[config.mk]
export PLATFORM = ihp-sg13g2
export DESIGN_NAME = dmux_router
export DESIGN_NICKNAME = d
export VERILOG_FILES = /design/src/rtl/dmux_router.sv
export SDC_FILE = /design/constraint.sdc
export NUM_CORES = 1
export LEC_CHECK = 0
export BUFFER_PORTS_ARGS = -buffer_cell sg13g2_buf_4
export CAP_MARGIN = 20
export CORE_MARGIN = 25
export CORE_UTILIZATION = 50
export DETAILED_ROUTE_END_ITERATION = 7
export HOLD_SLACK_MARGIN = 0.08
export PLACE_DENSITY = 0.79
export SYNTH_ARGS = -nofsm -noshare
export SYNTH_HDL_FRONTEND = slang
export SYNTH_SLANG_ARGS = --single-unit
[constraint.sdc]
create_clock -name clk -period 2.6 [get_ports clk]
set_input_delay 0.52 -clock clk [delete_from_list [all_inputs] [get_ports clk]]
set_output_delay 0.52 -clock clk [all_outputs]
set_load 0.01 [all_outputs]
[src/rtl/dmux_router.sv]
// One-deep registered demultiplexer: routes each input word to the holding slot of channel in_sel.
// Build option DMUX_ROUTER_BCAST_EN: out-of-range selects broadcast to every slot instead of being dropped.
module dmux_router #(
  parameter  int WIDTH    = 8,
  parameter  int CHANNELS = 4,
  localparam int SELW     = $clog2(CHANNELS) + 1
) (
  input  logic                      clk,
  input  logic                      rst_n,
  input  logic                      in_valid,
  output logic                      in_ready,
  input  logic [WIDTH-1:0]          in_data,
  input  logic [SELW-1:0]           in_sel,
  output logic [CHANNELS-1:0]       out_valid,
  input  logic [CHANNELS-1:0]       out_ready,
  output logic [CHANNELS*WIDTH-1:0] out_data,
  output logic [7:0]                drop_cnt
);

`ifdef DMUX_ROUTER_BCAST_EN
  localparam logic BCAST_C = 1'b1;
`else
  localparam logic BCAST_C = 1'b0;
`endif

  logic [CHANNELS-1:0]       full_r;
  logic [CHANNELS*WIDTH-1:0] data_r;
  logic [7:0]                drop_r;

  logic [CHANNELS-1:0]       room_s;
  logic [CHANNELS-1:0]       load_s;
  logic [CHANNELS-1:0]       full_nxt_s;
  logic [CHANNELS*WIDTH-1:0] data_nxt_s;
  logic [7:0]                drop_nxt_s;
  logic                      in_range_s;
  logic                      sel_room_s;
  logic                      oor_room_s;
  logic                      ready_s;
  logic                      accept_s;

  // Acceptance: a slot has room when it is empty or drains this cycle; in_valid is never consulted.
  always_comb begin
    room_s     = ~full_r | out_ready;
    in_range_s = (in_sel < SELW'(CHANNELS));
    sel_room_s = 1'b0;
    for (int i = 0; i < CHANNELS; i++) begin
      sel_room_s = (in_sel == SELW'(i)) ? room_s[i] : sel_room_s;
    end
    oor_room_s = BCAST_C ? (&room_s) : 1'b1;
    ready_s    = rst_n & (in_range_s ? sel_room_s : oor_room_s);
    accept_s   = in_valid & ready_s;
  end

  // Slot next state: refill wins over drain, and an emptied slot presents zeros.
  always_comb begin
    load_s     = '0;
    full_nxt_s = '0;
    data_nxt_s = '0;
    for (int i = 0; i < CHANNELS; i++) begin
      load_s[i]     = accept_s & (in_range_s ? (in_sel == SELW'(i)) : BCAST_C);
      full_nxt_s[i] = load_s[i] | (full_r[i] & ~out_ready[i]);
      if (load_s[i]) begin
        data_nxt_s[i*WIDTH +: WIDTH] = in_data;
      end else if (full_r[i] & ~out_ready[i]) begin
        data_nxt_s[i*WIDTH +: WIDTH] = data_r[i*WIDTH +: WIDTH];
      end else begin
        data_nxt_s[i*WIDTH +: WIDTH] = {WIDTH{1'b0}};
      end
    end
  end

  // Saturating count of discarded out-of-range words.
  always_comb begin
    if (accept_s & ~in_range_s & ~BCAST_C & (drop_r != 8'hFF)) begin
      drop_nxt_s = drop_r + 8'd1;
    end else begin
      drop_nxt_s = drop_r;
    end
  end

  // State registers, cleared asynchronously.
  always_ff @(posedge clk or negedge rst_n) begin
    if (!rst_n) begin
      full_r <= '0;
      data_r <= '0;
      drop_r <= 8'd0;
    end else begin
      full_r <= full_nxt_s;
      data_r <= data_nxt_s;
      drop_r <= drop_nxt_s;
    end
  end

  assign in_ready  = ready_s;
  assign out_valid = full_r;
  assign out_data  = data_r;
  assign drop_cnt  = drop_r;

endmodule

* After elaboration in Yosys (flattened, before gate mapping)
Cells that the tools add are included.
** Cells by class
- Add/sub/neg operators :: 1
- Order comparisons :: 1
- Equality and inequality tests :: 8
- Mux-type cells :: 17
- Bitwise gates (word level) :: 23
- Reduce and logical (&&, ||, !) cells :: 1
** Operators with widths (count)
- two-way mux 8 bit :: 8
- AND 1 bit :: 12
- two-way mux 1 bit :: 9
- adder 8 x 1 -> 8 bit, second input constant :: 1
- inequality test 2 bit, second input constant :: 4
- inequality test 8 bit, second input constant :: 1
- equality test 3 x 2 -> 1 bit, second input constant :: 2
- inverter 1 bit :: 5
- inverter 4 bit :: 1
- OR 1 bit :: 4
- OR 4 bit :: 1
- equality test 3 x 1 -> 1 bit, second input constant :: 1
- zero test 3 bit :: 1
- < comparator 3 bit, second input constant :: 1
** Word-level totals
- Bits in registers :: 44
- Input port bits :: 18
- Output and inout port bits :: 45
- Word-level logic and storage cells :: 57

* Longest topological paths before layout
Gate-level depths: netlist (run 1).
- Word-level depth :: 11
- Depth in mapped cells :: 5
- Depth with buffers taken out :: 4

* Worst setup path before layout (run 1)
OpenSTA, ideal clock, no wires.
- Path type :: input to output
- From :: in out_ready[2]
- To :: out in_ready
- Data arrival time :: 0.999 ns
- Required time :: 2.080 ns
- Slack :: 1.081 ns
- Stages :: 5
- Buffers on the path :: 1
- Path through :: nor2b_1 > buf_1 > nor2_1 > nor3_1 > a21oi_1
** Between the ends
- Cells in the longest elaborated chain, start to end :: 5
** RTL lines
- start, declared :: RTL line 15 : input logic [CHANNELS-1:0] out_ready,
- OR 4 bit :: RTL line 43 : room_s = ~full_r | out_ready;
- two-way mux 1 bit (2 in a row) :: RTL line 47 : sel_room_s = (in_sel == SELW'(i)) ? room_s[i] : sel_room_s;
- two-way mux 1 bit :: RTL line 50 : ready_s = rst_n & (in_range_s ? sel_room_s : oor_room_s);
- AND 1 bit :: RTL line 50
- end, declared :: RTL line 11 : output logic in_ready,
No other way between the ends.

* Worst setup path after layout (run 1)
Same ends and word-level chain as after synthesis.

==> impl_metrics.toml, run 1 <==
[global_routing]
antenna_found_initial = 0
grt_max_degree = 9
grt_pass1_vias = 1653
grt_usage_pct = 6.12
grt_overflow = 0
grt_pass1_wl_um = 11700

[timing]
worstMarginPinSlew_ns = 0.492
setup_viol = 0
slew_headroom_pct = 80.4
finalCriticalPeriod_ns = 1.57
hold_viol_final = 0
timing.final.ws_setup_ns = 1.03
rsz0062_at_grt = "no"
timing.fmax_ghz = 0.637
drv_fanout = 0
fin_crit_sh_pct = 60.4
maxSlewViolCount = 0
clock-skew-final_ns = 0.00379
tns_ns = 0

[placed_design]
place_congestion = 0.580
port_buffers = 62
dp_hpwl_um = 6220
dp_slack_ns = 0.922

[logic_synthesis]
synth_warnings = 1
synth_area_leaders = "dfrbpq_1 (65%), nand2_1 (9.6%), o21ai_1 (9.6%)"
synth_area_um2 = 3310
ys_seq_area_share_pct = 65.0
synth_compound_area_share_pct = 12.4
synth_top_cell_by_area = "dfrbpq_1"
syn_area_per_cell_um2 = 18.4
synthTopCellsByCount = "dfrbpq_1 (44), nand2_1 (44), o21ai_1 (35)"
synth_cell_types = 22
yosysTopAreaCellShare_pct = 65.0
synth_seq_cells = 44
synthCells = 180
synthSimpleGateAreaFrac_pct = 19.9
synth_comb_area_leader = "simple AND/OR/NAND/NOR gates"
synth-xor-area-share_pct = 0
ys.flop_type = "dfrbpq_1"
muxShareOfSynthArea_pct = 0.547
synth_nets = 198

[floorplan]
initial_utilization_pct = 51.8
rows = 21
top_level_ports = 63
dieHeight_um = 131
die_w_um = 131
tap-cell-count = 0
core_area_um2 = 6400
die-area_um2 = 17300

[detailed_routing]
wire_per_inst_um = 28.9
ant_nets = 0
drt_iter0_markers = 164
drcViolationCount = 0
vias = 1555
routed_wl_um = 7580
dr.pass1.iters = 4
vias_per_cell = 5.94

[critical_path]
r2r_cells = 4
critPathRequiredTime_ns = 2.08
crit_path_max_incr_delay_ns = 0.12
critical_path.top_delay_family = "simple AND/OR/NAND/NOR gates"
crit_slowest_cell = "nor3_1"
crit_path_start_kind = "input port"
cp.depth = 6
crit_start = "out_ready[2]"
cp_max_fo = 3
worstReg2RegEnd = "drop_cnt[6]$_DFFE_PN0P_"
r2r_slack_ns = 1.55
critical_path_arrival_ns = 1.05
endpoint = "in_ready"
critical_path_buf_inv_count = 2
worstSetupPathType = "input port to output port"
path_common_cell = "buf_4"
crit_chain = "buf_4 -> nor2b_1 -> nor2_1 -> nor3_1 -> a21oi_1 -> buf_4"
r2r_start = "drop_cnt[2]$_DFFE_PN0P_"
cp-end-kind = "output port"

[clock_network]
hold_buffers = 0
ctsResizeCount = 0
tritoncts = "done"
path_clk_slew_ns = 0.04
cts_root_buf = "buf_4"
cts_setup_buffers = 0
clk_latency_ns = 0.22
cts.htree.levels = 3
cts_buffers = 9
cts_num_sinks = 44
clk_path_buf_depth = 2

[power]
ir_drop_uv = 3510
leakage_uw = 0.153
power_uw = 1440
p_per_area_nw_per_um2 = 326

[final_layout]
drive_gt1_share_pct = 28.6
ff_latch_area_um2 = 2160
fillers = 317
nNetsFinal = 278
syn2layout_area_growth_pct = 33.2
diodes = 0
multi_input_area_um2 = 1090

[min_path]
hold_class = "register to register"
min-delay-start = "out_data[3]$_DFFE_PN0P_"

[outcome]
status = "completed"

[flow_run]
max-cap-violations = 0
-- logic make-up after synthesis --
group | after synthesis
AND/OR/NAND/NOR | 79
AO/OA/AOI/OAI | 45
flip-flops | 44
buffers and inverters | 11
multiplexers | 1
-- metrics by stage --
stage,util [%],area (um^2),hold WS [ns],cells
6_report,69.0,4420,0.289,262
2_1_floorplan,-,3310,0.288,180
3_3_place_gp,66.6,4260,0.276,249
4_1_cts,69.0,4420,0.292,262
3_5_place_dp,66.6,4260,0.279,249
5_1_grt,69.0,4420,0.307,262
-- placed cells by master (no fill, tap or decap), types with 2 or more instances in the layout --
master / synthesis / final
buf_4: 0 / 71
dfrbpq_1: 44 / 44
o21ai_1: 35 / 35
inv_1: 6 / 10
nor2_1: 5 / 5
and4_1: 2 / 2
a21oi_1: 9 / 9
nand2_2: 2 / 2
nand2b_1: 6 / 6
nand2_1: 44 / 44
nand3_1: 2 / 2
buf_1: 4 / 12
nor2b_1: 5 / 5
nand4_1: 2 / 2
nor3_1: 6 / 6
-- worst min-delay path, stage by stage, from the launching register on --
cell and delay (ns):
dfrbpq_1 0.18, nand2_1 0.04, o21ai_1 0.04
-- layer usage --
layer   GRT usage, %  routed length, um
Metal3          10.3               3590
Metal4             0                157
Metal2          14.7               3840
Metal5             0                  0
-- layout make-up --
cell class | count | share of cell area [%]
flip-flops and latches | 44 | 48.8
multi-input cells | 125 | 24.7
repair buffers | 74 | 22.4
clock buffers | 9 | 2.96
inverters | 6 | 0.740
clock inverters | 4 | 0.493
-- how the worst min path moves through the flow --
stage	cells past startpoint	slack (ns)	end
5_1_grt	2	0.31	out_data[12]$_DFFE_PN0P_
6_report	2	0.29	out_data[3]$_DFFE_PN0P_
4_1_cts	2	0.29	out_data[3]$_DFFE_PN0P_
2_1_floorplan	2	0.29	out_data[0]$_DFFE_PN0P_
3_3_place_gp	2	0.28	out_data[0]$_DFFE_PN0P_
3_5_place_dp	2	0.28	out_data[3]$_DFFE_PN0P_
-- flip-flops by register name (all words and copies together), names as in the netlist --
register	flops
drop_cnt	8
out_data	32
out_valid	4
-- power breakdown --
group / total, uW / internal, uW / switching (uW)
Sequential: 1010 / 975 / 37.2
Clock: 279 / 132 / 147
Combinational: 151 / 77.2 / 73.3
Total: 1440 / 1180 / 257
Note: power is estimated with default switching activity, not from simulation.
==> inputs of run 2 (changes only) <==
--- a/config.mk
+++ b/config.mk
@@ -8,10 +8,10 @@
 export BUFFER_PORTS_ARGS = -buffer_cell sg13g2_buf_4
 export CAP_MARGIN = 20
 export CORE_MARGIN = 25
-export CORE_UTILIZATION = 50
+export CORE_UTILIZATION = 46
 export DETAILED_ROUTE_END_ITERATION = 7
 export HOLD_SLACK_MARGIN = 0.08
-export PLACE_DENSITY = 0.79
+export PLACE_DENSITY = 0.76
 export SYNTH_ARGS = -nofsm -noshare
 export SYNTH_HDL_FRONTEND = slang
 export SYNTH_SLANG_ARGS = --single-unit
==> constraint.sdc (replaced) <==
create_clock -name clk -period 1.4 [get_ports clk]
set_input_delay 0.28 -clock clk [delete_from_list [all_inputs] [get_ports clk]]
set_output_delay 0.28 -clock clk [all_outputs]
set_load 0.01 [all_outputs]
==> impl_metrics.toml, run 2 (same netlist as run 1, synthesis figures left out) <==
[global_routing]
grt_pass1_wl_um = 10600
antenna_found_initial = 0
grt_usage_pct = 5.45
grt_pass1_vias = 1559
grt_max_degree = 9
grt_overflow = 0

[critical_path]
critPathRequiredTime_ns = 1.12
cp_max_fo = 3
cp-end-kind = "output port"
worstSetupPathType = "register to output port"
critical_path_arrival_ns = 0.93
crit_path_start_kind = "register"

[final_layout]
layout_commonest_cell = "buf_4"
ff_latch_area_um2 = 2160
fillers = 350
fin_cells = 265
largest_register_ffs = 32
fin_util_pct = 63.5
drive_gt1_share_pct = 28.3
most-common-layout-cells = "buf_4 (71), nand2_1 (44), dfrbpq_1 (44), o21ai_1 (35), buf_1 (15)"
multi_input_area_um2 = 1090
syn2layout_area_growth_pct = 33.9
nNetsFinal = 281
diodes = 0

[clock_network]
path_clk_slew_ns = 0.04
tritoncts = "done"
cts_num_sinks = 44
hold_buffers = 0
cts_buffers = 9
cts_root_buf = "buf_4"
clk_latency_ns = 0.23
cts.htree.levels = 3
cts_setup_buffers = 0
clk_path_buf_depth = 2
ctsResizeCount = 0

[floorplan]
die-area_um2 = 18200
tap-cell-count = 0
rows = 22
die_w_um = 135
initial_utilization_pct = 47.5
top_level_ports = 63
core_area_um2 = 6990
dieHeight_um = 135

[timing]
timing.fmax_ghz = 0.827
rsz0062_at_grt = "no"
maxSlewViolCount = 0
slew_headroom_pct = 91.1
tns_ns = 0
setup_viol = 0
finalCriticalPeriod_ns = 1.21
fin_crit_sh_pct = 86.3
holdWs_ns = 0.247
hold_viol_final = 0
drv_fanout = 0
worstMarginPinSlew_ns = 0.224
timing.final.ws_setup_ns = 0.191
clock-skew-final_ns = 0.00526

[power]
switching_share_pct = 16.9
p_sw_uw = 449
pwr-share-comb_pct = 10.3
pwr-share-seq_pct = 70.7
p_per_area_nw_per_um2 = 597
p_int_uw = 2200
power_frac_clock_pct = 18.9
ir_drop_uv = 6920
leakage_uw = 0.192

[outcome]
status = "completed"

[detailed_routing]
dr.pass1.iters = 4
routed_wl_um = 7010
vias = 1475
wire_per_inst_um = 26.5
drt_iter0_markers = 90
drt-metal2-wl_um = 3620
metal3_wirelength_um = 3370
wl_metal4_um = 29
vias_per_cell = 5.57
drcViolationCount = 0
ant_nets = 0

[placed_design]
port_buffers = 62
dp_slack_ns = 0.268
dp_cells = 252
dp_hpwl_um = 5800
place_congestion = 0.527

[min_path]
hold_class = "input port to register"

[flow_run]
max-cap-violations = 0
[run 2: cell types whose count changed in the layout (fill, tap and decap cells not counted), sizes merged]
cell | previous run | this run
buf | 83 | 86
[run 2: layout make-up]
cell class	instances	share of cell area, %
flip-flops and latches	44	48.6
clock buffers	9	2.94
repair buffers	77	22.7
multi-input cells	125	24.5
inverters	6	0.736
clock inverters	4	0.491
[run 2: worst paths after layout]
| check | startpoint | endpoint | slack, ns | cells after the start |
|---|---|---|---|---|
| setup / recovery | out_valid[2]$_DFF_PN0_ | in_ready | 0.19 | 5 |
| hold / removal | in_sel[0] | out_valid[3]$_DFF_PN0_ | 0.25 | 3 |
| setup reg to reg | drop_cnt[2]$_DFFE_PN0P_ | drop_cnt[6]$_DFFE_PN0P_ | 0.38 | 4 |
| hold reg to reg | out_data[0]$_DFFE_PN0P_ | out_data[0]$_DFFE_PN0P_ | 0.29 | 2 |
| max in group asynchronous | rst_n | out_data[4]$_DFFE_PN0P_ | 0.65 | 3 |
| min in group asynchronous | rst_n | out_data[29]$_DFFE_PN0P_ | 0.43 | 2 |
[run 2: power by group through the flow]
stage	Combinational [uW]	Clock, uW	Sequential (uW)
floorplan	82.2	0	1900
global placement	272	0	1890
detailed placement	280	0	1890
CTS	281	515	1870
global route	304	564	1880
finish	274	502	1870
[run 2: per-stage QoR]
stage / instance area [um^2] / total power [uW]
6_report: 4440 / 2650
5_1_grt: 4440 / 2750
4_1_cts: 4440 / 2670
3_5_place_dp: 4290 / 2170
3_3_place_gp: 4290 / 2160
2_1_floorplan: 3310 / 1980
[run 2: critical path, cell delays in order, from the launching register on]
cell and delay (ns):
dfrbpq_1 0.20, nor2b_1 0.14, nor2_1 0.09, nor3_1 0.11, a21oi_1 0.09, buf_4 0.09
[run 2: layer usage]
metal	vias to the layer above	global-route usage [%]	part of all wire [%]
Metal1	812	-	-
Metal2	655	12.9	52
Metal3	8	9.29	48
Metal4	0	0	0.41
Metal5	-	0	0
==> inputs of run 3 (changes only) <==
--- a/config.mk
+++ b/config.mk
@@ -12,6 +12,8 @@
 export DETAILED_ROUTE_END_ITERATION = 7
 export HOLD_SLACK_MARGIN = 0.08
 export PLACE_DENSITY = 0.76
+export RECOVER_POWER = 50
+export SKIP_LAST_GASP = 1
 export SYNTH_ARGS = -nofsm -noshare
 export SYNTH_HDL_FRONTEND = slang
 export SYNTH_SLANG_ARGS = --single-unit
==> impl_metrics.toml, run 3 (same netlist as run 1, synthesis figures left out) <==
[outcome]
status = "completed"

[critical_path]
cp_max_fo = 3
r2r_slack_ns = 0.38
endpoint = "in_ready"
r2r_start = "drop_cnt[2]$_DFFE_PN0P_"
crit_start = "out_valid[2]$_DFF_PN0_"
worstReg2RegEnd = "drop_cnt[6]$_DFFE_PN0P_"
critical_path_arrival_ns = 0.93
worstSetupPathType = "register to output port"
critPathRequiredTime_ns = 1.12
crit_path_start_kind = "register"
cp-end-kind = "output port"
r2r_cells = 4

[detailed_routing]
wl_metal4_um = 44
ant_nets = 0
metal3_wirelength_um = 3350
drt_iter0_markers = 92
vias = 1489
routed_wl_um = 6970
drt-metal2-wl_um = 3580
dr.pass1.iters = 4
vias_per_cell = 5.62
wire_per_inst_um = 26.3
drcViolationCount = 0

[timing]
rsz0062_at_grt = "no"
hold_viol_final = 0
timing.fmax_ghz = 0.830
holdWs_ns = 0.248
worstMarginPinSlew_ns = 0.224
fin_crit_sh_pct = 86.1
finalCriticalPeriod_ns = 1.21
clock-skew-final_ns = 0.00519
setup_viol = 0
drv_fanout = 0
maxSlewViolCount = 0
slew_headroom_pct = 91.0
tns_ns = 0

[floorplan]
die_w_um = 135
rows = 22
tap-cell-count = 0
dieHeight_um = 135
initial_utilization_pct = 47.5
die-area_um2 = 18200
top_level_ports = 63
core_area_um2 = 6990

[clock_network]
hold_buffers = 0
cts_root_buf = "buf_4"
cts_num_sinks = 44
clk_path_buf_depth = 2
ctsResizeCount = 0
tritoncts = "done"
cts_setup_buffers = 0
cts.htree.levels = 3
path_clk_slew_ns = 0.04
clk_latency_ns = 0.23
cts_buffers = 9

[flow_run]
max-cap-violations = 0

[final_layout]
fin_cells = 265
fin_util_pct = 62.2
layout_commonest_cell = "buf_4"
syn2layout_area_growth_pct = 31.0
largest_register_ffs = 32
most-common-layout-cells = "buf_4 (51), nand2_1 (44), dfrbpq_1 (44), o21ai_1 (35), buf_1 (28)"
drive_gt1_share_pct = 20.8
fillers = 359
diodes = 0
nNetsFinal = 281

[global_routing]
grt_max_degree = 9
antenna_found_initial = 0
grt_pass1_vias = 1559
grt_overflow = 0
grt_usage_pct = 5.45
grt_pass1_wl_um = 10600

[placed_design]
dp_cells = 252
port_buffers = 62
place_congestion = 0.527
dp_hpwl_um = 5800

[power]
ir_drop_uv = 6910
leakage_uw = 0.193
p_per_area_nw_per_um2 = 609

[min_path]
min-delay-start = "in_sel[0]"
hold_class = "input port to register"
-- run 3: cell count changes in the layout (fill, tap and decap cells not counted), sizes merged --
cell	change
buf	-7
dlygate4sd2	+7
-- run 3: worst max-delay path: stages (launching register included) --
cell and delay (ns):
dfrbpq_1 0.20, nor2b_1 0.14, nor2_1 0.09, nor3_1 0.11, a21oi_1 0.09, buf_4 0.09
-- run 3: power by group --
| part | total (uW) | switching [uW] | internal [uW] |
|---|---|---|---|
| Clock | 502 | 257 | 244 |
| Sequential | 1870 | 61.6 | 1810 |
| Combinational | 269 | 130 | 140 |
-- run 3: cell type report --
| cell class | count | area (um^2) | share of cell area [%] |
|---|---|---|---|
| Timing Repair Buffer | 77 | 914 | 21.1 |
| Multi-Input combinational cell | 125 | 1090 | 25.1 |
| Clock inverter | 4 | 21.8 | 0.501 |
| Clock buffer | 9 | 131 | 3.01 |
| Sequential cell | 44 | 2160 | 49.6 |
| Inverter | 6 | 32.7 | 0.752 |
-- run 3: how the worst min path moves through the flow --
stage               depth (start not counted)  slack, ns                       end
global route                                3       0.25    out_valid[3]$_DFF_PN0_
floorplan                                   2       0.29   out_data[0]$_DFFE_PN0P_
CTS                                         3       0.24    out_valid[3]$_DFF_PN0_
detailed placement                          2       0.28  out_data[17]$_DFFE_PN0P_
finish                                      3       0.25    out_valid[3]$_DFF_PN0_
global placement                            2       0.28   out_data[0]$_DFFE_PN0P_
-- run 3: layer usage --
metal   track usage (%)  part of all wire (%)
Metal5                0                     0
Metal4                0                  0.63
Metal3             9.29                    48
Metal2             12.9                    51
-- run 3: stage by stage --
step | power [uW] | worst slack, ns | area, um^2
after detailed placement | 2170 | 0.268 | 4290
after CTS | 2670 | 0.180 | 4440
final | 2640 | 0.195 | 4340
after global placement | 2160 | 0.300 | 4290
after global routing | 2740 | 0.0780 | 4340
after floorplan | 1980 | 0.361 | 3310
